<file path="config.mk">
export PLATFORM = asap7
export DESIGN_NAME = rom_fetch_unit
export DESIGN_NICKNAME = d
export VERILOG_FILES = /design/src/rtl/rom_fetch_unit.sv
export SDC_FILE = /design/constraint.sdc
export NUM_CORES = 1
export LEC_CHECK = 0
export BUFFER_PORTS_ARGS = -buffer_cell BUFx2_ASAP7_75t_R
export CORE_AREA = 1.2 1.2 8.2 8.4
export CORNER = WC
export DETAILED_ROUTE_END_ITERATION = 8
export DIE_AREA = 0 0 9.4 9.6
export GPL_TIMING_DRIVEN = 0
export PLACE_DENSITY_LB_ADDON = 0.1
export SYNTH_ARGS = -nofsm -noshare
export SYNTH_HDL_FRONTEND = slang
export SYNTH_SLANG_ARGS = --single-unit
</file>
<file path="constraint.sdc">
# times in ps, capacitances in fF
create_clock -name clk -period 1090 [get_ports clk]
set_input_delay 109 -clock clk [delete_from_list [all_inputs] [get_ports clk]]
set_output_delay 109 -clock clk [all_outputs]
set_load 2 [all_outputs]
</file>
<file path="src/rtl/rom_fetch_unit.sv">
// ---------------------------------------------------------------------------
// rom_fetch_unit
//
// Read-side master for the program ROM. This block contains no ROM of its
// own: the ROM sits outside and reads combinationally. The block:
//   - drives the ROM address from an internal program counter (PC),
//   - captures the returned code word into an instruction register (IR),
//   - splits the IR into an instruction nibble and an operand nibble,
//   - offers the IR downstream with a valid/ready handshake.
//
// Each instruction takes two cycles: one FETCH cycle and at least one HOLD
// cycle. The ROM address comes straight from the PC register, so no input
// reaches rom_addr through logic alone. The ROM therefore sees a stable
// address for the whole FETCH cycle.
//
// Compile-time option (macro FETCH_HALT_ON_WRAP_EN):
//   undefined : the PC wraps from the last address to 0 without notice, and
//               halted is tied to 0.
//   defined   : after the word at the last address is fetched and
//               transferred, the unit parks in HALT with halted=1 and the PC
//               at 0. Only load or reset leaves HALT.
//
// Parameters
//   AW        address width (PC and rom_addr)
//   DW        code word width. Must be even, because it splits into two
//             DW/2 fields.
//   RST_ADDR  PC value after reset
//
// Ports
//   clk        in   rising-edge clock
//   reset_n    in   asynchronous active-low reset
//   en         in   1 = fetching allowed, 0 = stall (no new fetch starts)
//   load       in   jump request: PC <= load_addr, drops the held IR
//   load_addr  in   jump target
//   rom_data   in   code word returned by the ROM for rom_addr
//   rom_addr   out  ROM address, equal to the PC register
//   ir_valid   out  IR holds an instruction not yet transferred
//   ir_ready   in   downstream accepts the held instruction this cycle
//   instr      out  upper half of the IR
//   oprnd      out  lower half of the IR
//   ir_addr    out  address the held instruction was fetched from
//   halted     out  unit parked after address wrap (0 when option is off)
// ---------------------------------------------------------------------------
module rom_fetch_unit #(
  parameter int              AW       = 12,
  parameter int              DW       = 8,
  parameter logic [AW-1:0]   RST_ADDR = '0
) (
  input  logic              clk,
  input  logic              reset_n,
  input  logic              en,
  input  logic              load,
  input  logic [AW-1:0]     load_addr,
  input  logic [DW-1:0]     rom_data,
  output logic [AW-1:0]     rom_addr,
  output logic              ir_valid,
  input  logic              ir_ready,
  output logic [DW/2-1:0]   instr,
  output logic [DW/2-1:0]   oprnd,
  output logic [AW-1:0]     ir_addr,
  output logic              halted
);

  // Highest address. Fetching from here wraps the PC back to zero.
  localparam logic [AW-1:0] LAST_ADDR = '1;

`ifdef FETCH_HALT_ON_WRAP_EN
  typedef enum logic [1:0] {
    S_IDLE  = 2'd0,
    S_FETCH = 2'd1,
    S_HOLD  = 2'd2,
    S_HALT  = 2'd3
  } state_t;
`else
  typedef enum logic [1:0] {
    S_IDLE  = 2'd0,
    S_FETCH = 2'd1,
    S_HOLD  = 2'd2
  } state_t;
`endif

  state_t          state;
  logic [AW-1:0]   pc;
  logic [DW-1:0]   ir;
  logic [AW-1:0]   ir_addr_q;
  logic            ir_valid_q;

`ifdef FETCH_HALT_ON_WRAP_EN
  // wrap_q marks that the held instruction came from LAST_ADDR. When that
  // instruction is transferred, the unit goes to HALT instead of fetching.
  logic            wrap_q;
  logic            halted_q;
`endif

  // -------------------------------------------------------------------------
  // Control FSM and datapath registers in one clocked process. Every output
  // is taken from a register.
  // -------------------------------------------------------------------------
  always_ff @(posedge clk or negedge reset_n) begin
    if (!reset_n) begin
      // NOTE: sequential state uses non-blocking assignments only. Each
      // register then sees the pre-edge value of every other register, which
      // is what lets PC, IR and ir_addr all update in the same edge.
      state      <= S_IDLE;
      pc         <= RST_ADDR;
      ir         <= '0;
      ir_addr_q  <= '0;
      ir_valid_q <= 1'b0;
`ifdef FETCH_HALT_ON_WRAP_EN
      wrap_q     <= 1'b0;
      halted_q   <= 1'b0;
`endif
    end else if (load) begin
      // A jump beats any handshake on the same edge. The held word is
      // discarded even if ir_ready is high, so downstream never sees it.
      pc         <= load_addr;
      ir_valid_q <= 1'b0;
      state      <= en ? S_FETCH : S_IDLE;
`ifdef FETCH_HALT_ON_WRAP_EN
      wrap_q     <= 1'b0;
      halted_q   <= 1'b0;
`endif
    end else begin
      case (state)
        S_IDLE: begin
          if (en) begin
            state <= S_FETCH;
          end
        end

        S_FETCH: begin
          // The PC has been stable for this whole cycle, so rom_data is
          // settled. A fetch that has started always completes, whatever
          // en does.
          ir         <= rom_data;
          ir_addr_q  <= pc;
          pc         <= pc + AW'(1);
          ir_valid_q <= 1'b1;
          state      <= S_HOLD;
`ifdef FETCH_HALT_ON_WRAP_EN
          wrap_q     <= (pc == LAST_ADDR);
`endif
        end

        S_HOLD: begin
          // en is ignored until the held word has been accepted.
          if (ir_ready) begin
            ir_valid_q <= 1'b0;
`ifdef FETCH_HALT_ON_WRAP_EN
            if (wrap_q) begin
              // The PC has already wrapped to 0 and stays there in HALT.
              state    <= S_HALT;
              halted_q <= 1'b1;
              wrap_q   <= 1'b0;
            end else
`endif
            state <= en ? S_FETCH : S_IDLE;
          end
        end

`ifdef FETCH_HALT_ON_WRAP_EN
        S_HALT: begin
          // Parked. Only load (handled above) or reset leaves this state.
          state <= S_HALT;
        end
`endif

        default: begin
          state <= S_IDLE;
        end
      endcase
    end
  end

  // -------------------------------------------------------------------------
  // Outputs
  // -------------------------------------------------------------------------
  assign rom_addr = pc;
  assign ir_valid = ir_valid_q;
  assign instr    = ir[DW-1:DW/2];
  assign oprnd    = ir[DW/2-1:0];
  assign ir_addr  = ir_addr_q;

`ifdef FETCH_HALT_ON_WRAP_EN
  assign halted   = halted_q;
`else
  assign halted   = 1'b0;
`endif

endmodule

</file>
After elaboration in Yosys (flattened, before gate mapping)
Index checks and enable logic that the tools add are counted.
- register bits after elaboration: 35
- input bits: 25
- output and inout port bits: 34
- add/sub/neg operators: 1
- equal/unequal tests: 4
- muxes and demuxes: 10
- bitwise gates (word level): 1
- reduce and logical (&&, ||, !) cells: 6
- operator list (kind ; number):
    12-bit 2-to-1 mux ; 2
    12-bit by 1-bit adder with 12-bit output (second input constant) ; 1
    2-bit 2-to-1 mux ; 3
    3-bit inequality test (second input constant) ; 2
    2-bit case mux with 3 select lines ; 1
    2-bit AND reduction ; 3
    1-bit 2-to-1 mux ; 3
    3-bit nonzero test ; 1
    2-bit by 1-bit == test with 1-bit output (second input constant) ; 1
    2-bit == test (second input constant) ; 1
    2-bit zero test ; 1
    1-bit case mux with 2 select lines ; 1
    2-bit nonzero test ; 1
    1-bit inverter ; 1

Logic depth before layout (Yosys ltp)
Gate-level depths: netlist of run 1.
- depth in word-level cells: 4
- depth in mapped cells: 6
- gate-level depth less buffers: 4

Worst setup path before layout of run 1
No wires, ideal clock.
- path kind: register to register
- from: register pc[1] (netlist: rom_addr[1])
- to: register pc[11] (netlist: rom_addr[11])
- setup time: 11.2 ps
- arrival: 370.0 ps
- slack: 708.8 ps
- cell stages (with the launch flop): 6
- buffers on the path: 1
- path through: DFFASRHQNx1 > OR4x1 > BUFx6f > OR3x1 > OR5x1 > AO31x2
- cells in the longest elaborated chain, start to end: 3
- RTL lines (item ; line ; text):
    start: declaration ; 83 ; logic [AW-1:0] pc;
    start signal: assignment ; 116 ; pc <= load_addr;
    start signal: assignment ; 137 ; pc <= pc + AW'(1);
    12-bit by 1-bit adder with 12-bit output ; 137 ;
    12-bit 2-to-1 mux ; 124 ; case (state)
    12-bit 2-to-1 mux ; 113 ; end else if (load) begin
No other way between the ends. The select of a mux whose other input is x is not followed.
A chain may end at the register's enable or synchronous reset.

Final worst setup path of run 1
- from: register state[0]
- to: register ir_addr_q[7] (netlist: ir_addr[7])
- cells in the longest elaborated chain, start to end: 2
- RTL lines (item ; line ; text):
    start: declaration ; 82 ; state_t state;
    start signal: assignment ; 118 ; state <= en ? S_FETCH : S_IDLE;
    start signal: assignment ; 157 ; state <= en ? S_FETCH : S_IDLE;
    2-bit by 1-bit == test with 1-bit output ; 124 ;
    2-bit AND reduction (no line) ; - ;
    end signal: assignment ; 136 ; ir_addr_q <= pc;
    end: declaration ; 85 ; logic [AW-1:0] ir_addr_q;
No other way between the ends.

==> impl_metrics.toml, run 1 <==
[run_status]
outcome = "completed"

[sta]
slew_violations = 0
tns_ps = 0
max_slew.worst_pin.slew_ps = 233.7
relSlewSlack_pct = 26.96
fin_ws_ps = 670.4
setup_violations = 0
min_period_ps = 419.6
finalClockSkew_ps = 9.172
fin_crit_sh_pct = 38.49
rsz0062_at_grt = "false"
hold_viol = 0
holdWs_ps = 43.26
fmax_mhz = 2383

[global_routing]
grt_remaining_overflow = 0
grt_max_degree = 36
grtUsageTotal_pct = 7.486
grt_pass1_wl_um = 849
grt_pass1_vias = 1933

[clock_network]
clk_pin_slew_ps = 54
cts_resized = 0
worstSkewPairLatency_ps = 80
cts_hold_buf = 0
numCtsBuffers = 5
cts_setup_buffers = 0
clock-root-buffer = "BUFx2"
cts_sinks = 35
cts.htree.levels = 2
cts_tree = "done"
clk_path_buf_depth = 2

[placement]
portBuffers = 57
postPlaceCellArea_um2 = 33.77
hpwl_um = 399.9
pre_cts_ws_ps = 642.4
gp_congestion = 0.5357
dp.cells = 330

[worst_setup_path]
crit_slowest_cell = "DFFASRHQNx1"
worst-setup-path-type = "reg2reg"
critical_path.max_stage_delay_ps = 129
worstPathRequired_ps = 1141
endpoint_kind = "flip-flop"
worstPathCellList = "INVx1 -> AND3x1 -> BUFx2 -> BUFx2 -> OA21x2"
start_kind = "flip-flop"
reg2reg_depth = 5
critPathArrivalTime_ps = 471
worstPathMaxFanout = 10
cpMostUsedCell = "BUFx2"

[detailed_routing]
initialDrtViolationCount = 11
drc = 0
post_drt_via_cell_ratio = 5.891
wirelength_um = 516
via_count = 1991
drt_first_pass_iters = 2
drt-wirelength-per-cell_um = 1.527
ant_nets = 0

[finish]
drive_above_1_share_pct = 41.26
layout.cells.non_filler = 338
final_cell_area_um2 = 34.51
antenna_cells = 0
syn_to_final_growth_pct = 29.70
final_common_cell = "BUFx2"
layout.nets = 310
final_cell_mix = "BUFx2, INVx1, DFFASRHQNx1, TIEHIx1, AND2x2"

[die]
fp-row-count = 26
coreArea_um2 = 48.52
start_util_pct = 54.84
die_w_um = 9.400
die_h_um = 9.600
die_area_um2 = 90.24
ioPinCount = 59

[worst_hold_path]
whs_path_depth = 2
hold_path_class = "in2reg"

[yosys]
seq_area_frac_synth_pct = 49.86
ys.flop_type = "DFFASRHQNx1"
syn-cell-area_um2 = 26.61
netlist_instances = 187
synth_area_per_cell_um2 = 0.1423
synthArstFlopShare_pct = 100.0
ys_ff_latch = 35
synth-warning-count = 1
yosysUniqueCellTypes = 28

[pwr]
powerDensity_nw_per_um2 = 2259
vdd_drop_max_mv = 0.6918
p_leak_nw = 306.0

[run]
drv_cap = 0
[critical path: cells and delay by family, from the launching register on]
family / cells / cell delay, ps
buffers and inverters: 3 / 166
DFF: 1 / 129
AOI/OAI and AO/OA: 1 / 48
and+or+nand+nor: 1 / 47
[cells by family after synthesis]
group / after synthesis / share of synthesized area [%]
compound gates: 43 / 18.85
xor+xnor: 5 / 3.123
buf+inv: 47 / 9.041
flops: 35 / 49.86
other cells: 2 / 0.3288
simple gates: 55 / 18.79
[worst paths after layout]
kind,start,end,slack [ps]
worst max-delay path,state[0]$_DFFE_PN0P_,ir_addr[7]$_DFFE_PN0P_,670
worst min-delay path,en,state[0]$_DFFE_PN0P_,43
worst max register to register,state[0]$_DFFE_PN0P_,ir_addr[7]$_DFFE_PN0P_,670
worst min register to register,ir[0]$_DFFE_PN0P_,ir[0]$_DFFE_PN0P_,101
max in group asynchronous,reset_n,rom_addr[0]$_DFFE_PN0P_,968
min in group asynchronous,reset_n,ir[7]$_DFFE_PN0P_,67
[per-layer routing]
layer | routed length (um) | global-route usage (%)
M7 | 0 | 0
M6 | 0 | 0
M5 | 29 | 2.943
M4 | 61 | 3.583
M3 | 248 | 15.10
M2 | 176 | 15.05
[per-stage QoR]
step / power, mW / util, %
after floorplan: 0.05181 / -
after global placement: 0.06055 / 69.59
after detailed placement: 0.06092 / 69.59
after CTS: 0.07842 / 71.12
after global routing: 0.08086 / 71.12
final: 0.07796 / 71.12
[cells in the mapped netlist (4+ instances only)]
library cell | number | area share (%)
BUFx2 | 7 | 1.9
OR3x1 | 7 | 2.3
DFFASRHQNx1 | 35 | 50
AO21x1 | 15 | 4.9
NAND2x1 | 13 | 4.3
OA21x2 | 14 | 5.4
AO31x2 | 4 | 3.5
INVx1 | 38 | 6.2
AND2x2 | 17 | 5.6
OR2x2 | 5 | 1.6
NOR2x1 | 4 | 1.3
[state kept, by name (all words and copies together) (netlist names)]
register	cells
ir_addr	12
rom_addr	12
ir	8
state	2
ir_valid	1
[layout make-up]
type	count	area (um2)
Fill cell	295	14.01
Sequential cell	35	13.27
Multi-Input combinational cell	103	10.85
Timing Repair Buffer	57	4.155
Inverter	38	1.662
Tie cell	36	1.575
Tap cell	52	1.516
Buffer	9	0.7436
Clock buffer	6	0.5686
Clock inverter	2	0.1750
[power breakdown]
| part | leakage (nW) | switching (mW) | internal, mW |
|---|---|---|---|
| logic | 210 | 0.0128 | 0.0124 |
| clock network | 11.8 | 0.0106 | 0.00745 |
| registers | 84.6 | 0.00301 | 0.0314 |
| total | 306 | 0.0264 | 0.0513 |
Power figures use the tool's default switching activity.
==> inputs of run 2 (changes only) <==
--- a/config.mk
+++ b/config.mk
@@ -6,10 +6,10 @@
 export NUM_CORES = 1
 export LEC_CHECK = 0
 export BUFFER_PORTS_ARGS = -buffer_cell BUFx2_ASAP7_75t_R
-export CORE_AREA = 1.2 1.2 8.2 8.4
+export CORE_AREA = 1.2 1.2 8.8 9
 export CORNER = WC
 export DETAILED_ROUTE_END_ITERATION = 8
-export DIE_AREA = 0 0 9.4 9.6
+export DIE_AREA = 0 0 10 10.2
 export GPL_TIMING_DRIVEN = 0
 export PLACE_DENSITY_LB_ADDON = 0.1
 export SYNTH_ARGS = -nofsm -noshare
==> constraint.sdc (replaced) <==
# times in ps, capacitances in fF
create_clock -name clk -period 340 [get_ports clk]
set_input_delay 34 -clock clk [delete_from_list [all_inputs] [get_ports clk]]
set_output_delay 34 -clock clk [all_outputs]
set_load 2 [all_outputs]
==> impl_metrics.toml, run 2 (synthesized netlist as in run 1, its figures left out) <==
[run_status]
outcome = "finished, violations left"
violations = "negative setup slack"

[detailed_routing]
dr_wl_m4_um = 46
drt-wirelength-per-cell_um = 1.487
wirelength_um = 553
post_drt_via_cell_ratio = 5.548
initialDrtViolationCount = 35
drc = 0
via_count = 2064
wl_m2_um = 206
wl_m3_um = 267
ant_nets = 0
drt_first_pass_iters = 2

[die]
start_util_pct = 46.89
die_area_um2 = 102.0
ioPinCount = 59
fp-row-count = 28
die_w_um = 10
coreArea_um2 = 56.75
die_h_um = 10.20

[clock_network]
clock-root-buffer = "BUFx2"
worstSkewPairLatency_ps = 76
clk_pin_slew_ps = 48
clk_path_buf_depth = 2
cts_sinks = 35
cts.htree.levels = 2
numCtsBuffers = 5
cts_tree = "done"

[worst_setup_path]
critPathArrivalTime_ps = 445
worst-setup-path-type = "reg2reg"
crit_slowest_cell = "DFFASRHQNx1"
critPathLaunch = "rom_addr[2]$_DFFE_PN0P_"
cpMostUsedCell = "OR4x1"
cp_num_buf_inv = 1
worstPathCellList = "OR4x1 -> BUFx6f -> OR4x1 -> OR3x1 -> AO31x2"
worstPathRequired_ps = 415
worstPathMaxFanout = 5
critical_path.max_stage_delay_ps = 107
cp_top_family = "simple AND/OR/NAND/NOR gates"
endpoint_kind = "flip-flop"
r2r_start = "rom_addr[2]$_DFFE_PN0P_"
start_kind = "flip-flop"

[pwr]
vdd_drop_max_mv = 1.441
powerDensity_nw_per_um2 = 6919
p_leak_nw = 352.2

[sta]
rsz0062_at_grt = "true"
tns_ps = -177.4
hold_viol = 0
max_slew.worst_pin.slew_ps = 230.8
fin_crit_sh_pct = 108.7
finalClockSkew_ps = 7.767
relSlewSlack_pct = 27.87
slew_violations = 0
fin_ws_ps = -29.50
setup_violations = 8
min_period_ps = 369.5
fmax_mhz = 2706

[finish]
final_common_cell = "BUFx2"
utilization_pct = 65.67
layout.nets = 341
layout.cells.non_filler = 372
antenna_cells = 0
final_cell_area_um2 = 37.27
drive_above_1_share_pct = 47.47
final_cell_mix = "BUFx2, INVx1, DFFASRHQNx1, TIEHIx1, AND2x2"
fill_cells = 346
syn_to_final_growth_pct = 40.06
multi_input_area_um2 = 10.91
regArea_um2 = 13.27

[placement]
hpwl_um = 398.9
portBuffers = 57
postPlaceCellArea_um2 = 33.88
dp.cells = 334
gp_congestion = 0.5321
pre_cts_ws_ps = -72.23

[global_routing]
grt_remaining_overflow = 0
grt_pass1_vias = 1886
grtUsageTotal_pct = 6.920
grt_max_degree = 36
grt_pass1_wl_um = 880

[run]
drv_cap = 0

[worst_hold_path]
hold_path_class = "in2reg"
worstHoldStart = "rom_data[0]"
## run 2: changes by cell type in the layout (fill, tap and decap cells not counted), sizes merged
cell	previous run	this run
INV	40	38
BUF	72	104
## run 2: worst paths after layout
| check | slack, ps | to | cells after the start |
|---|---|---|---|
| max in group asynchronous | 266 | ir[6]$_DFFE_PN0P_ | 2 |
| max | -29 | rom_addr[8]$_DFFE_PN0P_ | 5 |
| max reg2reg | -29 | rom_addr[8]$_DFFE_PN0P_ | 5 |
| min reg2reg | 101 | ir[0]$_DFFE_PN0P_ | 2 |
| min | 6 | ir[0]$_DFFE_PN0P_ | 3 |
| min in group asynchronous | 14 | ir[4]$_DFFE_PN0P_ | 2 |
## run 2: area by class of cell
| class | instances | area share (%) |
|---|---|---|
| Sequential cell | 35 | 35.60 |
| Multi-Input combinational cell | 103 | 29.26 |
| Timing Repair Buffer | 88 | 17.41 |
| Inverter | 38 | 4.499 |
| Tap cell | 56 | 4.382 |
| Tie cell | 36 | 4.225 |
| Buffer | 9 | 2.621 |
| Clock buffer | 7 | 1.995 |
## run 2: worst reg2reg max path: stages (launching register included)
cell and delay (ps):
DFFASRHQNx1 107, OR4x1 68, BUFx6f 32, OR4x1 74, OR3x1 55, AO31x2 33
## run 2: power by group
part | internal (mW) | leakage (nW) | total [mW] | switching (mW)
Clock | 0.0291 | 12.3 | 0.0593 | 0.0302
Sequential | 0.101 | 84.6 | 0.108 | 0.00751
Combinational | 0.0452 | 255 | 0.0904 | 0.0449
## run 2: through the flow
step                hold WS [ps]  total power [mW]
floorplan                  5.752            0.1656
CTS                       0.7316            0.2563
finish                     6.094            0.2578
detailed placement         63.23            0.1944
global placement           63.21            0.1938
global route               2.394            0.2684
## run 2: timing repair
item	in CTS	in global routing
gates resized for setup	9	5
hold endpoints to repair	39	11
endpoints found under the setup margin	29	25
hold buffers	8	11
cloned	0	0
setup buffers	6	6
pin swaps	3	2
## run 2: layer usage
| metal | up-vias | GRT usage (%) | part of all wire, % |
|---|---|---|---|
| M4 | 38 | 3.225 | 8.3 |
| M5 | 0 | 2.931 | 5.8 |
| M6 | 0 | 0 | 0 |
| M1 | 813 | - | - |
| M3 | 110 | 13.59 | 48 |
| M2 | 1103 | 14.16 | 37 |
| M7 | - | 0 | 0 |
==> inputs of run 3 (changes only) <==
==> constraint.sdc (replaced) <==
# times in ps, capacitances in fF
create_clock -name clk -period 340 [get_ports clk]
set_input_delay 68 -clock clk [delete_from_list [all_inputs] [get_ports clk]]
set_output_delay 68 -clock clk [all_outputs]
set_load 2 [all_outputs]
==> impl_metrics.toml, run 3 (synthesized netlist as in run 1, its figures left out) <==
[run_status]
outcome = "finished, violations left"
violations = "negative setup slack"

[global_routing]
grt_pass1_vias = 1867
grt_pass1_wl_um = 873
grt_max_degree = 36
grt_remaining_overflow = 0
grtUsageTotal_pct = 6.891

[worst_hold_path]
worstHoldStart = "ir_ready"
hold_path_class = "in2reg"
holdPathEnd = "state[1]$_DFFE_PN0P_"
whs_path_depth = 3

[detailed_routing]
drt_first_pass_iters = 3
post_drt_via_cell_ratio = 5.511
drc = 0
wl_m2_um = 200
initialDrtViolationCount = 24
via_count = 2017
drt-wirelength-per-cell_um = 1.497
wl_m3_um = 262
ant_nets = 0
wirelength_um = 548
dr_wl_m4_um = 55
top_layer_used = "M5"

[worst_setup_path]
r2r_start = "rom_addr[2]$_DFFE_PN0P_"
critPathArrivalTime_ps = 445
cp_num_buf_inv = 1
crit_slowest_cell = "DFFASRHQNx1"
cpMostUsedCell = "OR4x1"
reg2reg_depth = 5
r2r_end = "rom_addr[8]$_DFFE_PN0P_"
worst-setup-path-type = "reg2reg"
worstPathCellList = "OR4x1 -> BUFx6f -> OR4x1 -> OR3x1 -> AO31x2"
rrSetupSlack_ps = -31
cp_top_family = "simple AND/OR/NAND/NOR gates"
endpoint_kind = "flip-flop"
worstPathRequired_ps = 414
worstPathMaxFanout = 5
start_kind = "flip-flop"
critical_path.max_stage_delay_ps = 107

[pwr]
internal-power_uw = 177.3
power_uw = 261.3
p_comb_share_pct = 36.2
seqPwrFrac_pct = 41.0
vdd_drop_max_mv = 1.419
switching_power_uw = 83.57
powerDensity_nw_per_um2 = 7033
p_leak_nw = 356.1
swShare_pct = 31.99
clkPwrFrac_pct = 22.8

[sta]
slew_violations = 0
relSlewSlack_pct = 28.56
holdWs_ps = 21.98
finalClockSkew_ps = 7.325
hold_viol = 0
rsz0062_at_grt = "true"
max_slew.worst_pin.slew_ps = 228.6
fin_ws_ps = -30.84
fmax_mhz = 2697
min_period_ps = 370.8
setup_violations = 10
fin_crit_sh_pct = 109.1

[die]
die_w_um = 10
die_h_um = 10.20
start_util_pct = 46.89
fp-row-count = 28
ioPinCount = 59
coreArea_um2 = 56.75
die_area_um2 = 102.0

[finish]
final_cell_area_um2 = 37.15
final_common_cell = "BUFx2"
syn_to_final_growth_pct = 39.62
layout.cells.non_filler = 366
layout.nets = 335
drive_above_1_share_pct = 48.39
final_cell_mix = "BUFx2, DFFASRHQNx1, TIEHIx1"
antenna_cells = 0

[placement]
gp_congestion = 0.5321
portBuffers = 57
hpwl_um = 398.9
postPlaceCellArea_um2 = 33.88
dp.cells = 334

[clock_network]
clock-root-buffer = "BUFx2"
numCtsBuffers = 5
cts.htree.levels = 2
cts_tree = "done"
clk_path_buf_depth = 2
worstSkewPairLatency_ps = 76
clk_pin_slew_ps = 49
cts_sinks = 35

[run]
drv_cap = 0
## run 3: cell types whose count changed in the layout (fill, tap and decap cells not counted), sizes merged
cell,previous run,this run
BUF,104,98
## run 3: layout make-up
type,instances,area (um2)
Fill cell,348,19.60
Sequential cell,35,13.27
Multi-Input combinational cell,103,10.96
Timing Repair Buffer,82,6.240
Inverter,38,1.750
Tap cell,56,1.633
Tie cell,36,1.575
Buffer,9,0.9769
Clock buffer,7,0.7436
## run 3: tightest hold or removal path, cell delays in order
cell	delay [ps]
BUFx2	22
OR3x1	25
AOI21x1	13
## run 3: worst max-delay path by stage
stage	start	end	slack, ps	depth (start not counted)
floorplan	rom_addr[0]$_DFFE_PN0P_	rom_addr[8]$_DFFE_PN0P_	-40	5
global placement	state[0]$_DFFE_PN0P_	ir_addr[7]$_DFFE_PN0P_	-72	5
finish	rom_addr[2]$_DFFE_PN0P_	rom_addr[8]$_DFFE_PN0P_	-31	5
CTS	rom_addr[2]$_DFFE_PN0P_	rom_addr[8]$_DFFE_PN0P_	-29	5
global route	rom_addr[2]$_DFFE_PN0P_	rom_addr[8]$_DFFE_PN0P_	-37	5
detailed placement	state[0]$_DFFE_PN0P_	ir_addr[6]$_DFFE_PN0P_	-72	5
## run 3: per-stage QoR
step	setup TNS, ps	setup WS [ps]	utilization (%)
after global placement	-1405	-71.70	59.71
after detailed placement	-1435	-72.23	59.71
after CTS	-138.9	-28.66	62.95
after global routing	-259.9	-37.18	65.47
after floorplan	-683.9	-40.29	-
final	-184.0	-30.84	65.47
## run 3: layer usage
metal / vias up / global-route usage [%]
M7: - / 0
M6: 0 / 0
M5: 0 / 2.846
M4: 38 / 3.384
M3: 120 / 13.30
M2: 1059 / 14.26
M1: 800 / -
## run 3: power by group through the flow
stage                     sequential (mW)  clock (mW)  combinational [mW]
after floorplan                     0.111           0              0.0543
after global placement              0.112           0              0.0814
after detailed placement            0.113           0              0.0818
after CTS                           0.107      0.0602              0.0896
after global routing                0.108      0.0635               0.100
final                               0.107      0.0595              0.0945
## run 3: what timing repair did
action | 4_1_cts | 5_1_grt
hold buffers | 0 | 1
endpoints found under the hold margin | 0 | 1
pin swaps | 3 | 7
endpoints found under the setup margin | 36 | 35
gates resized for setup | 10 | 18
setup buffers | 12 | 12
